File: src/rtl/mux_scan_sel.sv
// mux_scan_sel: registered CHANNELS:1 multiplexer with a manual-select mode
// and an auto-scan mode that dwells DWELL enabled cycles on each channel.
// All outputs are registered; ena low freezes state and gates the strobes.
module mux_scan_sel #(
    parameter int CHANNELS = 4,
    parameter int WIDTH    = 4,
    parameter int DWELL    = 8,
    parameter int SELW     = $clog2(CHANNELS)
) (
    input  logic                      clk,
    input  logic                      rst,
    input  logic                      ena,
    input  logic                      mode,
    input  logic [SELW-1:0]           sel_in,
    input  logic [CHANNELS*WIDTH-1:0] din,
    output logic [WIDTH-1:0]          dout,
    output logic [SELW-1:0]           sel_out,
    output logic                      dout_valid,
    output logic                      scan_wrap
);

    localparam int SELW1 = SELW + 1;
    localparam int CNTW  = (DWELL > 1) ? $clog2(DWELL) : 1;

    localparam logic [CNTW-1:0]  LAST_CNT = CNTW'(DWELL - 1);
    localparam logic [SELW-1:0]  LAST_IDX = SELW'(CHANNELS - 1);
    localparam logic [SELW1-1:0] CH_BOUND = SELW1'(CHANNELS);

    typedef enum logic [1:0] {
        ST_IDLE   = 2'd0,
        ST_MANUAL = 2'd1,
        ST_SCAN   = 2'd2
    } state_t;

    state_t           state_q, state_d;
    logic [SELW-1:0]  idx_q, idx_d;
    logic [CNTW-1:0]  cnt_q, cnt_d;
    logic             pend_q, pend_d;    // a wrap happened; flag it with the next channel-0 sample
    logic [WIDTH-1:0] dout_q, dout_d;
    logic [SELW-1:0]  sel_q, sel_d;
    logic             valid_q, valid_d;
    logic             wrap_q, wrap_d;

    logic             manual_step_s;
    logic             scan_step_s;
    logic             scan_entry_s;
    logic [SELW-1:0]  scan_idx_s;
    logic [CNTW-1:0]  scan_cnt_s;
    logic             scan_pend_s;

    // Return channel idx of the packed bus; out-of-range indices give zero.
    function automatic logic [WIDTH-1:0] pick_channel(
        input logic [CHANNELS*WIDTH-1:0] bus,
        input logic [SELW-1:0]           idx
    );
        logic [WIDTH-1:0] res;
        res = '0;
        for (int k = 0; k < CHANNELS; k++) begin
            if (idx == SELW'(k)) begin
                res = bus[k*WIDTH +: WIDTH];
            end
        end
        return res;
    endfunction

    // State register and output registers with synchronous reset.
    always_ff @(posedge clk) begin
        if (rst) begin
            state_q <= ST_IDLE;
            idx_q   <= '0;
            cnt_q   <= '0;
            pend_q  <= 1'b0;
            dout_q  <= '0;
            sel_q   <= '0;
            valid_q <= 1'b0;
            wrap_q  <= 1'b0;
        end else begin
            state_q <= state_d;
            idx_q   <= idx_d;
            cnt_q   <= cnt_d;
            pend_q  <= pend_d;
            dout_q  <= dout_d;
            sel_q   <= sel_d;
            valid_q <= valid_d;
            wrap_q  <= wrap_d;
        end
    end

    // Next-state, scan position and output-register next values.
    always_comb begin
        state_d       = state_q;
        idx_d         = idx_q;
        cnt_d         = cnt_q;
        pend_d        = pend_q;
        dout_d        = dout_q;
        sel_d         = sel_q;
        valid_d       = 1'b0;
        wrap_d        = 1'b0;
        manual_step_s = 1'b0;
        scan_step_s   = 1'b0;
        scan_entry_s  = 1'b0;

        if (ena) begin
            case (state_q)
                ST_IDLE: begin
                    // Leaving idle only arms the chosen mode; no sample yet.
                    if (mode) begin
                        state_d = ST_SCAN;
                        idx_d   = '0;
                        cnt_d   = '0;
                        pend_d  = 1'b0;
                    end else begin
                        state_d = ST_MANUAL;
                    end
                end
                ST_MANUAL: begin
                    if (mode) begin
                        // The switching edge already produces the channel-0 sample.
                        state_d      = ST_SCAN;
                        scan_step_s  = 1'b1;
                        scan_entry_s = 1'b1;
                    end else begin
                        manual_step_s = 1'b1;
                    end
                end
                ST_SCAN: begin
                    if (mode) begin
                        scan_step_s = 1'b1;
                    end else begin
                        state_d       = ST_MANUAL;
                        manual_step_s = 1'b1;
                    end
                end
                default: begin
                    state_d = ST_IDLE;
                end
            endcase
        end else begin
            state_d = state_q;
        end

        // A fresh scan starts at channel 0, dwell 0, with no pending wrap.
        if (scan_entry_s) begin
            scan_idx_s  = '0;
            scan_cnt_s  = '0;
            scan_pend_s = 1'b0;
        end else begin
            scan_idx_s  = idx_q;
            scan_cnt_s  = cnt_q;
            scan_pend_s = pend_q;
        end

        if (manual_step_s) begin
            sel_d = sel_in;
            if ({1'b0, sel_in} < CH_BOUND) begin
                dout_d  = pick_channel(din, sel_in);
                valid_d = 1'b1;
            end else begin
                dout_d  = '0;
                valid_d = 1'b0;
            end
        end else if (scan_step_s) begin
            dout_d  = pick_channel(din, scan_idx_s);
            sel_d   = scan_idx_s;
            valid_d = 1'b1;
            wrap_d  = scan_pend_s;
            pend_d  = 1'b0;
            if (scan_cnt_s == LAST_CNT) begin
                cnt_d = '0;
                if (scan_idx_s == LAST_IDX) begin
                    idx_d  = '0;
                    pend_d = 1'b1;
                end else begin
                    idx_d = scan_idx_s + SELW'(1);
                end
            end else begin
                cnt_d = scan_cnt_s + CNTW'(1);
                idx_d = scan_idx_s;
            end
        end else begin
            dout_d = dout_q;
        end
    end

    assign dout       = dout_q;
    assign sel_out    = sel_q;
    assign dout_valid = valid_q;
    assign scan_wrap  = wrap_q;

endmodule

File: config.mk
export PLATFORM = asap7
export DESIGN_NAME = mux_scan_sel
export DESIGN_NICKNAME = d
export VERILOG_FILES = /design/src/rtl/mux_scan_sel.sv
export SDC_FILE = /design/constraint.sdc
export NUM_CORES = 1
export LEC_CHECK = 0
export ABC_CLOCK_PERIOD_IN_PS = 350
export BUFFER_PORTS_ARGS = -buffer_cell BUFx2_ASAP7_75t_R
export CAP_MARGIN = 5
export CORE_MARGIN = 1
export CORE_UTILIZATION = 45
export CORNER = TC
export DETAILED_ROUTE_END_ITERATION = 10
export PLACE_DENSITY = 0.69
export SLEW_MARGIN = 20
export SYNTH_ARGS = -nofsm -noshare
export SYNTH_HDL_FRONTEND = slang
export SYNTH_SLANG_ARGS = --single-unit
File: constraint.sdc
# times in ps, capacitances in fF
create_clock -name clk -period 350 [get_ports clk]
set_input_delay 52.5 -clock clk [delete_from_list [all_inputs] [get_ports clk]]
set_output_delay 52.5 -clock clk [all_outputs]
set_load 2 [all_outputs]
==> impl_results.md <==
* Status: complete, no violations
* RD Place Congestion at roughly 0.47
* Power Density at about 5900 nW/µm²
* CP Max Fanout at 14
* Starting DRT DRC Count at 40
* Dpl hpwl at between 200 and 300 µm
* VDD IR-drop max at roughly 0.0015 V
* DIE HEIGHT at about 8.2 µm
* Critical Path End Type: flip-flop
* Wire length on M2 at 136 µm
* Post-CTS sizing at 0
* Vias in the first global route at 1,371
* Final setup viols at 0
* CTS root buffer: BUFx2
* CP most frequent cell: OR4x1
* Top layer in use: M5
* Clock transition at path regs at 31 ps
* Ys Warns at 1
* Commonest non-fill, non-tap cells in the layout: BUFx2, INVx1, OA211x2, DFFHQNx1, AO21x1
* Actual slew at the worst max-slew pin at 98.60 ps
* Synth area leaders: DFFHQNx1, OA211x2, AO21x1
* First-pass GRT wire length at 576 µm
* Pleak at 17.49 nW
* Sequential share of the synthesized area at 27.35%
* Worst Skew at 3.216 ps
* Hold Path Class: input pin to flip-flop
* CP max stage cell: DFFHQNx1
* Critical path arrival at 292 ps
* CP Class: flip-flop to flip-flop
* R2R depth at 5
* MaxCap Viol Count at 0
* Synth top area share at 27.35%
* Deepest clock path buffer count at 2
* WL per Instance at 1.616 µm
* M3 WL at approximately 170 µm
* Drt total wl at 349 µm
* Synth area leader: DFFHQNx1
* Cell Area, Synth at 17.06 µm²
* Top Ports at 30
* Mapped Avg Cell Area at 0.1176 µm²
* Hold-fix buffers, CTS at 0
* Slew Viols, Final at 0
* DR pass1 iterations at 4
* Final worst slack at 89.27 ps
* Synth Instances at 145
* # diodes at 0
* CTS tree: built
* Pre-CTS WS at 89.37 ps
* Area of the core at around 36 µm²
* Worst path max stage delay at 97 ps
* Port Buf Inserts at 29
* Crit start category: flip-flop
* Critical path, cell by cell: INVx1, OR4x1, OR2x2, OR4x1, AOI21x1
* Final #Nets at 195
* Largest net degree at the start of global routing at 15
* GRT Total Usage at around 6.7%
* Final Power at 0.0001200 W
* Die area at 66.52 µm²
* Remaining antenna violation count after routing at 0
* Vias per inst at roughly 6.5
* Residual DRC count at 0
* Final Hold Viols at 0
* CTS Sinks at 16
* Final worst path period share at 74.49%
* Post-Syn Nets at 167
* Post-synth cell types at 28
* Via count at 1,401
* Die W at 8.156 µm
* Layout cell share with drive strength beyond 1 at ~44%
* Fin Setup TNS at 0 ps
* M4 routed WL at 23 µm
* CP required at 381 ps
* Initial Util at between 40 and 50%
* Commonest non-fill, non-tap cell in the layout: BUFx2
* FF+latch count, synth at 16
* Clock latency on the worst-skew pair at 44 ps
* Layout area overhead at 18.72%
* Post-CTS Setup Bufs at 0
* RSZ-0062 raised after global routing: false
* Total grt overflow at 0
* Reg-to-reg setup timing slack at 89 ps
* Fmax at roughly 3800 MHz
* Rows at 22
* Relative slew slack at 69.19%
* Fin crit period at between 200 and 300 ps
* WHS Path Cells at 2
* CTS buffer count at 3
* H-tree Lvls at 1
## path summary, 6_finish.rpt
kind,start,to
setup / recovery,state_q[0],pend_q
hold / removal,rst,pend_q
setup reg to reg,state_q[0],pend_q
hold reg to reg,sel_out[1],sel_out[1]
## cell families (layout without fill, tap and decap cells)
logic type | after synthesis | after routing | share of synthesized area [%]
XOR/XNOR | 1 | 1 | 0.9402
AND/OR/NAND/NOR | 41 | 41 | 22.99
flip-flops | 16 | 16 | 27.35
buffers and inverters | 30 | 57 | 9.744
AO/OA/AOI/OAI | 57 | 57 | 38.97
## metrics by stage
step           util, %  instance area (µm²)  hold WS (ps)  std cells
3_5_place_dp     54.95                19.92         58.85        212
2_1_floorplan        -                17.06         56.38        145
4_1_cts          55.87                20.25         27.34        216
6_report         55.87                20.25         27.73        216
5_1_grt          55.87                20.25         27.04        216
3_3_place_gp     54.95                19.92         58.24        212
## cell type report
cell class              count  area, µm²
clock buffers               4     0.3353
multi-input cells          99      10.73
well taps                  44      1.283
flip-flops and latches     16      4.666
fillers                   203      15.99
repair buffers             30      2.202
inverters                  23      1.035
## critical path: cells and delay by family (launching register included)
kind                   cells  cell delay, ps
AND/OR/NAND/NOR            3             120
flip-flops                 1              97
buffers and inverters      1              17
AO/OA/AOI/OAI              1              13
## power by group
part           leakage (nW)  switching, W  internal (W)  total (W)
sequential             3.54    0.00000246     0.0000567  0.0000591
clock                 0.341     0.0000183     0.0000141  0.0000323
combinational          13.6     0.0000146     0.0000139  0.0000285
## registers in the layout (all words and copies together) (netlist names)
signal,count
dout_valid,1
scan_wrap,1
dout,4
sel_out,2
pend_q,1
state_q,2
idx_q,2
cnt_q,3
## synthesized netlist by cell type
cell,n
INVx1,22
DFFHQNx1,16
OA211x2,16
AO21x1,13
NAND2x1,9
OR2x2,9
NOR2x1,6
OA21x2,6
BUFx2,5
OAI21x1,5
AND2x2,4
OAI22x1,4
OR3x1,4
AO221x1,3
AO22x2,3
AOI21x1,3
OR4x1,3
AND3x1,2
AND4x1,2
AO22x1,2
AND2x4,1
AOI211x1,1
AOI221x1,1
BUFx4f,1
BUFx6f,1
INVx3,1
NAND3x2,1
XOR2x2,1
## routing by layer
| metal | GRT usage [%] | vias up |
|---|---|---|
| M7 | 0 | - |
| M6 | 0 | 0 |
| M5 | 3.054 | 0 |
| M4 | 1.610 | 20 |
| M3 | 13.81 | 75 |
| M2 | 13.98 | 741 |
| M1 | - | 565 |
Note: power is estimated with default switching activity, not from simulation.
